## src/rtl/ea_sequencer.sv

```systemverilog
// Effective-address sequencer for the 2A03 core. It fetches operand bytes, follows
// zero-page pointers and borrows the shared ALU for index adds and high-byte fixups.
module ea_sequencer #(
    parameter logic [7:0] ALU_OP_ADDR = 8'b1000_0000
) (
    input  logic        clk,
    input  logic        rst_n,
    input  logic        start,
    input  logic [2:0]  mode,
    input  logic        is_write,
    input  logic [7:0]  index_x,
    input  logic [7:0]  index_y,
    input  logic [15:0] pc,
    output logic        pc_inc,
    output logic [15:0] mem_addr,
    output logic        mem_rd,
    input  logic [7:0]  mem_data,
    input  logic        mem_ready,
    output logic        alu_req,
    output logic [7:0]  alu_a,
    output logic [7:0]  alu_b,
    output logic [7:0]  alu_op,
    input  logic [8:0]  alu_f,
    output logic        busy,
    output logic [15:0] ea,
    output logic        ea_valid,
    output logic        page_cross
);

    localparam logic [2:0] S_IDLE     = 3'd0;
    localparam logic [2:0] S_FETCH_LO = 3'd1;
    localparam logic [2:0] S_FETCH_HI = 3'd2;
    localparam logic [2:0] S_ADD_LO   = 3'd3;
    localparam logic [2:0] S_FIX_HI   = 3'd4;
    localparam logic [2:0] S_PTR_LO   = 3'd5;
    localparam logic [2:0] S_PTR_HI   = 3'd6;
    localparam logic [2:0] S_DONE     = 3'd7;

    logic [2:0]  state_q, state_d;
    logic [2:0]  mode_q, mode_d;
    logic        wr_q, wr_d;
    logic [7:0]  idx_q, idx_d;
    logic [7:0]  lo_q, lo_d;
    logic [7:0]  hi_q, hi_d;
    logic [7:0]  ptr_q, ptr_d;
    logic        carry_q, carry_d;
    logic [15:0] ea_q, ea_d;
    logic        pcross_q, pcross_d;
    logic [7:0]  ptr_inc;
    logic        fetch_st;
    logic        add_st;
    logic        fix_st;

    assign ptr_inc  = ptr_q + 8'd1;
    assign fetch_st = (state_q == S_FETCH_LO) || (state_q == S_FETCH_HI);
    assign add_st   = (state_q == S_ADD_LO);
    assign fix_st   = (state_q == S_FIX_HI);

    always_comb begin
        mem_rd   = 1'b0;
        mem_addr = 16'h0000;
        case (state_q)
            S_FETCH_LO, S_FETCH_HI: begin
                mem_rd   = 1'b1;
                mem_addr = pc;
            end
            S_PTR_LO: begin
                mem_rd   = 1'b1;
                mem_addr = {8'h00, ptr_q};
            end
            S_PTR_HI: begin
                mem_rd   = 1'b1;
                mem_addr = {8'h00, ptr_inc};
            end
            default: ;
        endcase
    end

    assign pc_inc     = fetch_st && mem_ready;
    assign alu_req    = add_st || fix_st;
    assign alu_a      = add_st ? lo_q : (fix_st ? hi_q : 8'h00);
    assign alu_b      = add_st ? idx_q : (fix_st ? {7'd0, carry_q} : 8'h00);
    assign alu_op     = alu_req ? ALU_OP_ADDR : 8'h00;
    assign busy       = (state_q != S_IDLE);
    assign ea_valid   = (state_q == S_DONE);
    // Outside DONE the address and flag of the last completed sequence stay visible.
    assign ea         = ea_valid ? {hi_q, lo_q} : ea_q;
    assign page_cross = ea_valid ? carry_q : pcross_q;

    always_comb begin
        state_d  = state_q;
        mode_d   = mode_q;
        wr_d     = wr_q;
        idx_d    = idx_q;
        lo_d     = lo_q;
        hi_d     = hi_q;
        ptr_d    = ptr_q;
        carry_d  = carry_q;
        ea_d     = ea_q;
        pcross_d = pcross_q;
        case (state_q)
            S_IDLE: begin
                if (start) begin
                    mode_d  = mode;
                    wr_d    = is_write;
                    lo_d    = 8'h00;
                    hi_d    = 8'h00;
                    ptr_d   = 8'h00;
                    carry_d = 1'b0;
                    case (mode)
                        3'd1, 3'd4, 3'd6: idx_d = index_x;
                        3'd2, 3'd5, 3'd7: idx_d = index_y;
                        default:          idx_d = 8'h00;
                    endcase
                    state_d = S_FETCH_LO;
                end
            end
            S_FETCH_LO: begin
                if (mem_ready) begin
                    if (mode_q == 3'd7) begin
                        ptr_d   = mem_data;
                        state_d = S_PTR_LO;
                    end else begin
                        lo_d = mem_data;
                        case (mode_q)
                            3'd0:             state_d = S_DONE;
                            3'd1, 3'd2, 3'd6: state_d = S_ADD_LO;
                            default:          state_d = S_FETCH_HI;
                        endcase
                    end
                end
            end
            S_FETCH_HI: begin
                if (mem_ready) begin
                    hi_d    = mem_data;
                    state_d = (mode_q == 3'd3) ? S_DONE : S_ADD_LO;
                end
            end
            S_ADD_LO: begin
                // Zero-page forms drop the carry so the sum wraps inside page zero.
                if (mode_q == 3'd6) begin
                    ptr_d   = alu_f[7:0];
                    state_d = S_PTR_LO;
                end else if (mode_q == 3'd1 || mode_q == 3'd2) begin
                    lo_d    = alu_f[7:0];
                    state_d = S_DONE;
                end else begin
                    lo_d    = alu_f[7:0];
                    carry_d = alu_f[8];
                    state_d = (alu_f[8] || wr_q) ? S_FIX_HI : S_DONE;
                end
            end
            S_FIX_HI: begin
                hi_d    = alu_f[7:0];
                state_d = S_DONE;
            end
            S_PTR_LO: begin
                if (mem_ready) begin
                    lo_d    = mem_data;
                    state_d = S_PTR_HI;
                end
            end
            S_PTR_HI: begin
                if (mem_ready) begin
                    hi_d    = mem_data;
                    state_d = (mode_q == 3'd7) ? S_ADD_LO : S_DONE;
                end
            end
            S_DONE: begin
                ea_d     = {hi_q, lo_q};
                pcross_d = carry_q;
                state_d  = S_IDLE;
            end
            default: state_d = S_IDLE;
        endcase
    end

    always_ff @(posedge clk or negedge rst_n) begin
        if (!rst_n) begin
            state_q  <= S_IDLE;
            mode_q   <= 3'd0;
            wr_q     <= 1'b0;
            idx_q    <= 8'h00;
            lo_q     <= 8'h00;
            hi_q     <= 8'h00;
            ptr_q    <= 8'h00;
            carry_q  <= 1'b0;
            ea_q     <= 16'h0000;
            pcross_q <= 1'b0;
        end else begin
            state_q  <= state_d;
            mode_q   <= mode_d;
            wr_q     <= wr_d;
            idx_q    <= idx_d;
            lo_q     <= lo_d;
            hi_q     <= hi_d;
            ptr_q    <= ptr_d;
            carry_q  <= carry_d;
            ea_q     <= ea_d;
            pcross_q <= pcross_d;
        end
    end

endmodule

```

## config.mk

```make
export PLATFORM = asap7
export DESIGN_NAME = ea_sequencer
export DESIGN_NICKNAME = d
export VERILOG_FILES = /design/src/rtl/ea_sequencer.sv
export SDC_FILE = /design/constraint.sdc
export NUM_CORES = 1
export LEC_CHECK = 0
export ABC_AREA = 1
export BUFFER_PORTS_ARGS = -buffer_cell BUFx4_ASAP7_75t_R
export CAP_MARGIN = 20
export CELL_PAD_IN_SITES_DETAIL_PLACEMENT = 1
export CELL_PAD_IN_SITES_GLOBAL_PLACEMENT = 1
export CORE_MARGIN = 1.2
export CORE_UTILIZATION = 42
export CORNER = TC
export DETAILED_ROUTE_END_ITERATION = 10
export PLACE_DENSITY = 0.9
export SYNTH_ARGS = -nofsm -noshare
export SYNTH_HDL_FRONTEND = slang
export SYNTH_SLANG_ARGS = --single-unit
```

## constraint.sdc

```tcl
# times in ps, capacitances in fF
create_clock -name clk -period 507 [get_ports clk]
set_input_delay 101.4 -clock clk [delete_from_list [all_inputs] [get_ports clk]]
set_output_delay 101.4 -clock clk [all_outputs]
set_load 2 [all_outputs]
```

==> results of run 1 <==
==> layer usage <==
| layer | track usage (%) | wire length, um |
|---|---|---|
| M7 | 0 | 0 |
| M4 | 2.61 | 105 |
| M3 | 18.5 | 765 |
| M2 | 18.1 | 528 |
| M6 | 0 | 0 |
| M5 | 4.93 | 109 |
==> logic make-up after synthesis <==
family	synth area share, %
flip-flops	36.5
AO/OA/AOI/OAI	26.7
buffers and inverters	9.81
other	0.148
AND/OR/NAND/NOR	26.9
==> through the flow <==
step           area, um2  total power, W  std cells  util (%)  hold slack (ps)
3_5_place_dp        73.5        0.000877        683      53.6             57.5
3_3_place_gp        73.5        0.000863        683      53.6             56.7
5_1_grt             75.9         0.00104        704      55.3             58.1
2_1_floorplan       61.9        0.000731        508         -             54.8
6_report            75.9        0.000998        704      55.3             57.1
4_1_cts             75.4        0.000992        699      54.9             57.0
==> how the worst min path moves through the flow <==
| stage | slack (ps) | from | depth (start not counted) | end |
|---|---|---|---|---|
| finish | 57 | hi_q[1] | 1 | hi_q[1] |
| global route | 58 | hi_q[5] | 1 | hi_q[5] |
| CTS | 57 | hi_q[2] | 1 | hi_q[2] |
| detailed placement | 57 | hi_q[2] | 1 | hi_q[2] |
| global placement | 57 | hi_q[7] | 1 | hi_q[7] |
| floorplan | 55 | hi_q[6] | 1 | hi_q[6] |
==> cell type report <==
class	instances	area [um2]	share of cell area, %
flip-flops and latches	57	21.6	28.5
well taps	86	2.51	3.30
clock buffers	13	1.65	2.17
tie cells	64	2.80	3.69
clock inverters	3	0.248	0.326
multi-input cells	296	31.7	41.8
inverters	64	3.12	4.11
repair buffers	121	12.3	16.1
==> cells in the mapped netlist (all sizes together) (6+ instances only) <==
master / instances / area (um2)
AND2: 8 / 0.700
NOR2: 55 / 5.10
AO32: 9 / 1.05
AOI22: 16 / 2.33
AOI21: 15 / 1.75
INV: 64 / 3.12
BUF: 27 / 2.68
DFFASRHQN: 57 / 21.6
AO21: 39 / 3.41
NAND2: 56 / 5.25
NAND3: 11 / 2.03
OAI21: 42 / 4.90
OR3: 6 / 0.525
AND3: 18 / 1.57
AO22: 8 / 1.05
==> critical path: cells and delay by family, from the launching register on <==
| kind | cells | cell delay, ps |
|---|---|---|
| buf+inv | 2 | 70 |
| compound gates | 1 | 27 |
| flops | 1 | 94 |
| simple gates | 3 | 120 |
==> flip-flops by register name, indices dropped and copies added (netlist names) <==
name / flops
ptr_q: 8
idx_q: 8
pcross_q: 1
carry_q: 1
mode_q: 3
lo_q: 8
ea_q: 16
state_q: 3
wr_q: 1
hi_q: 8
==> power by group through the flow <==
stage          logic, W  registers [W]  clock network [W]
2_1_floorplan  0.000496       0.000236                  0
4_1_cts        0.000633       0.000243           0.000116
3_3_place_gp   0.000618       0.000245                  0
3_5_place_dp   0.000630       0.000247                  0
6_report       0.000644       0.000239           0.000115
5_1_grt        0.000674       0.000242           0.000122
==> timing repair <==
action	4_1_cts	5_1_grt
setup buffers	0	5
setup endpoints to repair	0	4
hold buffers	0	0
resized for setup	0	1
==> flow_summary_export.csv, run 1 <==
group,metric,value,unit
power_and_ir_drop,peakVddDrop,3.27,mV
worst_setup_path,crit_end,"ea[4]",
global_route,grt-ovfl-total,0,
layout,fin_nets,670,
timing,relSlewSlack,54.6,%
logic_synthesis,synth_cell_types,35,
worst_setup_path,cp_cell_sequence,"NOR2x2, AND2x2, BUFx3, NOR2x1, AO21x1, BUFx4",
cts,clk_pin_slew,21,ps
worst_setup_path,ff2ff_setup_slack,144,ps
worst_setup_path,startpoint,"state_q[0]",
floorplanning,io-pin-count,119,
logic_synthesis,ys_seq_elements,57,
worst_setup_path,r2r_cells,8,
timing,setup_ws,22.7,ps
worst_setup_path,cp_slowest_cell,"DFFASRHQNx1",
worst_setup_path,reg2reg_from,"state_q[0]",
timing,grt_setup_unrepaired,"no",
cts,cts_buffers,9,
logic_synthesis,synth_cells,446,
power_and_ir_drop,p_per_area,13100,nW/um2
floorplanning,start_util,43.1,%
placed_design,dp_hpwl,1190,um
timing,setup_total_negative_slack,0,ps
logic_synthesis,yosysSeqAreaShare,36.5,%
drt,first_pass_iters,3,
floorplanning,rows,43,
timing,maxClockFrequency,2.06,GHz
power_and_ir_drop,power.internal,0.000523,W
hold_path,hp-class,"reg2reg",
cts,ctsHtreeMaxLevel,3,
floorplanning,die_area,204,um2
placed_design,place_ws,80.6,ps
layout,n_antenna_cell,0,
floorplanning,fp.dieW,14.3,um
global_route,grt_max_degree,58,
placed_design,numPortBuffers,111,
worst_setup_path,crit_required,406,ps
layout,n_fill_cell,992,
layout,final_cell_mix,"BUFx4, DFFASRHQNx1, TIEHIx1, INVx1, NOR2x1",
power_and_ir_drop,power.leakage,56.8,nW
cts,cts_root_buffer,"BUFx4",
timing,tightest_slew,145,ps
drt,drc,0,
timing,maxSlewViolCount,0,
drt,wl,1510,um
drt,wl_per_cell,2.14,um
timing,min_period,484,ps
timing,fin_crit_sh,95.5,%
layout,final_common_cell,"BUFx4",
power_and_ir_drop,p_switching,0.000476,W
logic_synthesis,yosys_warnings,1,
layout,area_growth_syn_to_layout,28.3,%
worst_setup_path,crit_fanout,15,
worst_setup_path,crit_arrival,383,ps
placed_design,place.gp.congestion,0.540,
drt,vias,4700,
timing,fin_worst_skew,4.81,ps
floorplanning,dieHeight,14.3,um
global_route,track_usage,9.02,%
cts,insertion_delay,64,ps
global_route,grt_pass1_vias,4611,
drt,drt_iter0_drc,106,
run,drv_cap,0,
worst_setup_path,crit_path_end_kind,"primary output",
drt,viasPerCell,6.68,
worst_setup_path,reg2reg_to,"lo_q[5]",
logic_synthesis,ys_async_sr_fraction,100,%
layout,layout-drive-gt1-share,28.3,%
run_status,status,"completed",
global_route,grt_pass1_wl,2380,um
worst_setup_path,slowest_delay,94,ps
worst_setup_path,worst_setup_path_start_kind,"register",
worst_setup_path,worst-setup-path-type,"reg2out",
cts,cts_buffer_depth,2,
logic_synthesis,syn_avg_cell_area,0.133,um2
power_and_ir_drop,swShare,47.6,%
floorplanning,core,137,um2
cts,clock-sinks,57,
logic_synthesis,synth_top_flop_cell,"DFFASRHQNx1",
cts,cts_tree,"built",
drt,ant_nets,0,
power_and_ir_drop,p_comb_share,64.5,%
power_and_ir_drop,seqPwrFrac,23.9,%
power_and_ir_drop,p_clk_share,11.5,%
timing,setup_violations,0,
timing,hold_violations,0,
logic_synthesis,syn-cell-area,59.2,um2
Note: power is estimated with default switching activity, not from simulation.
==> inputs of run 2 (changes only) <==
Settings changed: ABC_AREA 1 to unset.
==> run 2 against run 1 <==
Compared with the run above: sequential share of layout area grew 2.1 points; clock skew decreased by 1.4 ps; critical path depth down 1; final cell count shrank 8.2%; largest cell class unchanged.
==> flow_summary_export.csv, run 2 <==
group,metric,value,unit
placed_design,numPortBuffers,111,
placed_design,place.gp.congestion,0.588,
floorplanning,fp.dieW,13.8,um
cts,cts_buffer_depth,2,
logic_synthesis,synth_cell_types,35,
layout,fin_area,70.8,um2
drt,drt_iter0_drc,150,
cts,postCtsSetupBuffers,0,
logic_synthesis,yosysSeqAreaShare,39.4,%
cts,clk_pin_slew,21,ps
timing,setup_total_negative_slack,0,ps
worst_setup_path,crit_fanout,25,
logic_synthesis,synth_cells,405,
floorplanning,die_area,191,um2
logic_synthesis,ys_seq_elements,57,
cts,cts_buffers,9,
cts,insertion_delay,62,ps
floorplanning,dieHeight,13.8,um
power_and_ir_drop,p_per_area,14600,nW/um2
layout,n_fill_cell,915,
drt,drc,0,
global_route,track_usage,9.20,%
floorplanning,start_util,43.7,%
logic_synthesis,synth.most_common_cell,"DFFASRHQNx1",
logic_synthesis,syn_avg_cell_area,0.135,um2
logic_synthesis,ys_async_sr_fraction,100,%
worst_setup_path,reg2reg_from,"state_q[0]",
floorplanning,core,126,um2
logic_synthesis,synth_area_leaders,"DFFASRHQNx1, AND2x2, AOI21x1",
worst_setup_path,worst_setup_path_start_kind,"register",
timing,min_period,483,ps
cts,cts_root_buffer,"BUFx4",
cts,ctsHtreeMaxLevel,3,
worst_setup_path,worst-setup-path-type,"reg2out",
placed_design,place_ws,92.5,ps
cts,cts_resized,0,
logic_synthesis,syn-cell-area,54.8,um2
logic_synthesis,synthTopCellsByCount,"DFFASRHQNx1, AND2x2, AO21x1",
power_and_ir_drop,power.leakage,54.0,nW
global_route,grt_pass1_wl,2300,um
placed_design,post_dp_cell_area,68.9,um2
cts,cts_tree,"built",
run_status,status,"completed",
power_and_ir_drop,p_total,0.00103,W
floorplanning,rows,41,
drt,wl,1440,um
drt,ant_nets,0,
layout,fin_nets,616,
timing,maxSlewViolCount,0,
layout,layout-drive-gt1-share,41.5,%
layout,largest_register_ffs,16,
cts,cts_hold_buffers,0,
logic_synthesis,synth_top_area_share,39.4,%
global_route,grt_pass1_vias,4468,
timing,setup_violations,0,
layout,n_antenna_cell,0,
layout,final_common_cell,"BUFx4",
worst_setup_path,crit_path_end_kind,"primary output",
global_route,grt-ovfl-total,0,
floorplanning,io-pin-count,119,
layout,final_cell_mix,"BUFx4, DFFASRHQNx1, TIEHIx1, AND2x2, AO21x1",
drt,viasPerCell,7.06,
worst_setup_path,crit_required,406,ps
timing,setup_ws,24.1,ps
timing,relSlewSlack,51.5,%
layout,area_growth_syn_to_layout,29.1,%
placed_design,dp_hpwl,1110,um
cts,clock-sinks,57,
timing,hold_violations,0,
logic_synthesis,yosys_warnings,1,
logic_synthesis,synth_top_flop_cell,"DFFASRHQNx1",
worst_setup_path,crit_arrival,382,ps
timing,tightest_slew,155,ps
timing,fin_crit_sh,95.3,%
timing,maxClockFrequency,2.07,GHz
timing,grt_setup_unrepaired,"no",
layout,top_register,"ea_q",
drt,first_pass_iters,4,
logic_synthesis,yosys.area.top_type,"DFFASRHQNx1",
global_route,grt_max_degree,58,
worst_setup_path,startpoint,"state_q[1]",
drt,wl_per_cell,2.22,um
drt,vias,4558,
hold_path,hp-class,"in2async",
power_and_ir_drop,peakVddDrop,2.98,mV
run,drv_cap,0,
timing,fin_worst_skew,3.39,ps
## run 2: cell type report
class | instances | area [um2] | area share [%]
Clock buffer | 13 | 1.57 | 2.22
Clock inverter | 3 | 0.248 | 0.350
Inverter | 31 | 1.40 | 1.98
Multi-Input combinational cell | 281 | 29.1 | 41.1
Sequential cell | 57 | 21.6 | 30.5
Tap cell | 82 | 2.39 | 3.38
Tie cell | 64 | 2.80 | 3.96
Timing Repair Buffer | 115 | 11.7 | 16.5
## run 2: through the flow
| stage | hold slack, ps | cells | utilization, % |
|---|---|---|---|
| after global routing | 59.2 | 646 | 56.4 |
| after CTS | 63.7 | 646 | 56.4 |
| after floorplan | 64.6 | 467 | - |
| after global placement | 67.5 | 630 | 54.9 |
| after detailed placement | 68.1 | 630 | 54.9 |
| final | 58.2 | 646 | 56.4 |
## run 2: worst max-delay path: stages, from the launching register on
cell,delay (ps)
DFFASRHQNx1,90
BUFx3,52
NAND2x1,55
AND3x1,59
AO22x1,35
BUFx4,26
## run 2: routing by layer
layer,wire [um],global-route usage [%],vias up
M7,0,0,-
M6,0,0,0
M5,89,4.24,2
M4,137,2.93,85
M3,693,18.2,329
M2,515,19.8,2475
M1,-,-,1667
## run 2: power breakdown
part           internal (W)  switching [W]
Clock             0.0000594      0.0000509
Sequential         0.000226      0.0000629
Combinational      0.000321       0.000310
Total              0.000607       0.000424
## run 2: cell families (layout without fill, tap and decap cells)
kind of cell              Yosys count  after routing  synth area share, %
xor gates and xnor gates            7              7                 2.10
other                               2             64                0.160
AOI/OAI and AO/OA                 154            154                 31.3
DFF                                57             57                 39.4
and+or+nand+nor                   120            120                 19.7
buffers and inverters              65            162                 7.39
## run 2: final timing paths
kind	end	slack [ps]	depth (start not counted)
setup / recovery	mem_addr[2]	24	5
hold / removal	ptr_q[0]	58	1
setup reg to reg	ptr_q[1]	164	6
hold reg to reg	ea_q[14]	68	2
max in group asynchronous	carry_q	400	1
min in group clk	wr_q	67	2
==> inputs of run 3 (changes only) <==
Settings changed: ABC_AREA set to 1, PLACE_DENSITY 0.9 to unset, PLACE_DENSITY_LB_ADDON set to 0.1.
==> run 3 against run 2 <==
Compared with the run above: largest cell class unchanged; die area up 6.6%; clock power up 6%; clock skew up 1.3 ps.
==> flow_summary_export.csv, run 3 (synthesized netlist as in run 1, its figures left out) <==
group,metric,value,unit
run_status,status,"completed",
timing,grt_setup_unrepaired,"no",
drt,viasPerCell,6.44,
drt,drc,0,
worst_setup_path,slowest_delay,103,ps
worst_setup_path,crit_fanout,11,
layout,largest_register_ffs,16,
timing,setup_total_negative_slack,0,ps
layout,area_growth_syn_to_layout,27.7,%
worst_setup_path,crit_arrival,381,ps
timing,fin_worst_skew,4.66,ps
power_and_ir_drop,power.leakage,56.4,nW
timing,tightest_slew,170,ps
placed_design,place_ws,82.3,ps
placed_design,dp_hpwl,1150,um
floorplanning,core,137,um2
drt,route.m3.wl,695,um
layout,n_antenna_cell,0,
cts,cts_buffer_depth,2,
timing,hold_violations,0,
layout,n_fill_cell,1002,
run,drv_cap,0,
layout,top_register,"ea_q",
hold_path,hp-class,"reg2reg",
cts,cts_tree,"built",
layout,final_core_util,55.1,%
cts,clk_pin_slew,22,ps
worst_setup_path,crit_required,406,ps
global_route,grt_pass1_wl,2290,um
layout,layout-drive-gt1-share,27.9,%
floorplanning,io-pin-count,119,
drt,wl_m2,528,um
worst_setup_path,ff2ff_setup_slack,133,ps
worst_setup_path,worst_setup_path_start_kind,"register",
drt,first_pass_iters,4,
timing,relSlewSlack,46.8,%
timing,hold_slack,55.9,ps
worst_setup_path,cp_cell_sequence,"INVx4, NAND2x1, AO21x1, OA22x2, OAI21x1, BUFx4",
layout,fin_nets,666,
worst_setup_path,worst-setup-path-type,"reg2out",
global_route,track_usage,8.76,%
drt,ant_nets,0,
global_route,grt_pass1_vias,4436,
cts,cts_resized,0,
worst_setup_path,cp.buffers_inverters,2,
worst_setup_path,reg2reg_from,"state_q[0]",
cts,cts_root_buffer,"BUFx4",
timing,maxSlewViolCount,0,
cts,clock-sinks,57,
worst_setup_path,r2r_cells,9,
cts,ctsHtreeMaxLevel,3,
power_and_ir_drop,p_per_area,13000,nW/um2
worst_setup_path,startpoint,"state_q[0]",
floorplanning,rows,43,
layout,final_common_cell,"BUFx4",
timing,min_period,483,ps
layout,final_cell_mix,"BUFx4, DFFASRHQNx1, TIEHIx1, INVx1, NOR2x1",
placed_design,place.gp.congestion,0.558,
floorplanning,die_area,204,um2
worst_setup_path,cp_slowest_cell,"DFFASRHQNx1",
timing,setup_violations,0,
floorplanning,start_util,43.1,%
timing,maxClockFrequency,2.07,GHz
drt,vias,4509,
floorplanning,dieHeight,14.3,um
placed_design,numPortBuffers,111,
cts,cts_hold_buffers,0,
floorplanning,fp.dieW,14.3,um
cts,cts_buffers,9,
global_route,grt_max_degree,58,
cts,postCtsSetupBuffers,0,
cts,insertion_delay,63,ps
worst_setup_path,cp.depth,6,
worst_setup_path,crit_path_end_kind,"primary output",
drt,wl,1440,um
drt,wl_per_cell,2.06,um
worst_setup_path,reg2reg_to,"lo_q[0]",
power_and_ir_drop,peakVddDrop,3.69,mV
drt,route.m4.wl,96,um
worst_setup_path,crit_end,"mem_addr[4]",
drt,drt_iter0_drc,124,
timing,fin_crit_sh,95.2,%
timing,setup_ws,24.4,ps
global_route,grt-ovfl-total,0,
worst_setup_path,cpLargestDelayFamily,"flip-flops",
run 3: changes by cell type in the layout (fill, tap and decap cells not counted), sizes merged, moves of 11 or more:
| cell | delta |
|---|---|
| NAND3 | +11 |
| OA211 | -12 |
| AOI21 | -19 |
| OAI21 | +35 |
| INV | +33 |
| OA21 | -24 |
| AND2 | -44 |
| NOR2 | +49 |
| NAND2 | +35 |
| AOI22 | +16 |
run 3: worst register-to-register path, delay by kind of cell (launching register included):
kind	cells	stage delay (ps)
buffers and inverters	3	97
AND/OR/NAND/NOR	6	155
flip-flops	1	103
run 3: worst min-delay path by stage:
stage               cells past startpoint       to  slack [ps]  startpoint
global placement                        1  hi_q[0]          57     hi_q[0]
CTS                                     1  hi_q[4]          56     hi_q[4]
floorplan                               1  hi_q[6]          55     hi_q[6]
finish                                  1  hi_q[1]          56     hi_q[1]
global route                            1  ea_q[9]          55       rst_n
detailed placement                      1  hi_q[4]          57     hi_q[4]
run 3: area by class of cell:
cell class | instances | area, um2 | area share [%]
Timing Repair Buffer | 117 | 11.9 | 15.8
Inverter | 64 | 3.12 | 4.13
Multi-Input combinational cell | 296 | 31.7 | 42.0
Clock buffer | 13 | 1.68 | 2.22
Sequential cell | 57 | 21.6 | 28.6
Tap cell | 86 | 2.51 | 3.32
Tie cell | 64 | 2.80 | 3.70
Clock inverter | 3 | 0.233 | 0.309
run 3: per-layer routing:
layer  part of all wire, %  vias up  track usage (%)
M1                       -     1735                -
M2                      37     2449             18.4
M3                      48      226             17.0
M4                     6.6       99             2.80
M5                     8.6        0             4.79
M6                       0        0                0
M7                       0        -                0
run 3: power by group:
group | internal (W) | leakage (nW) | switching, W | total, W
combinational | 0.000257 | 44.6 | 0.000374 | 0.000632
clock | 0.0000637 | 2.42 | 0.0000531 | 0.000117
sequential | 0.000198 | 9.38 | 0.0000397 | 0.000238
run 3: per-stage QoR:
| step | area (um2) | instances | total power [W] |
|---|---|---|---|
| 6_report | 75.6 | 700 | 0.000986 |
| 3_5_place_dp | 73.6 | 684 | 0.000878 |
| 3_3_place_gp | 73.6 | 684 | 0.000869 |
| 5_1_grt | 75.6 | 700 | 0.00103 |
| 4_1_cts | 75.5 | 700 | 0.000995 |
| 2_1_floorplan | 61.9 | 508 | 0.000731 |
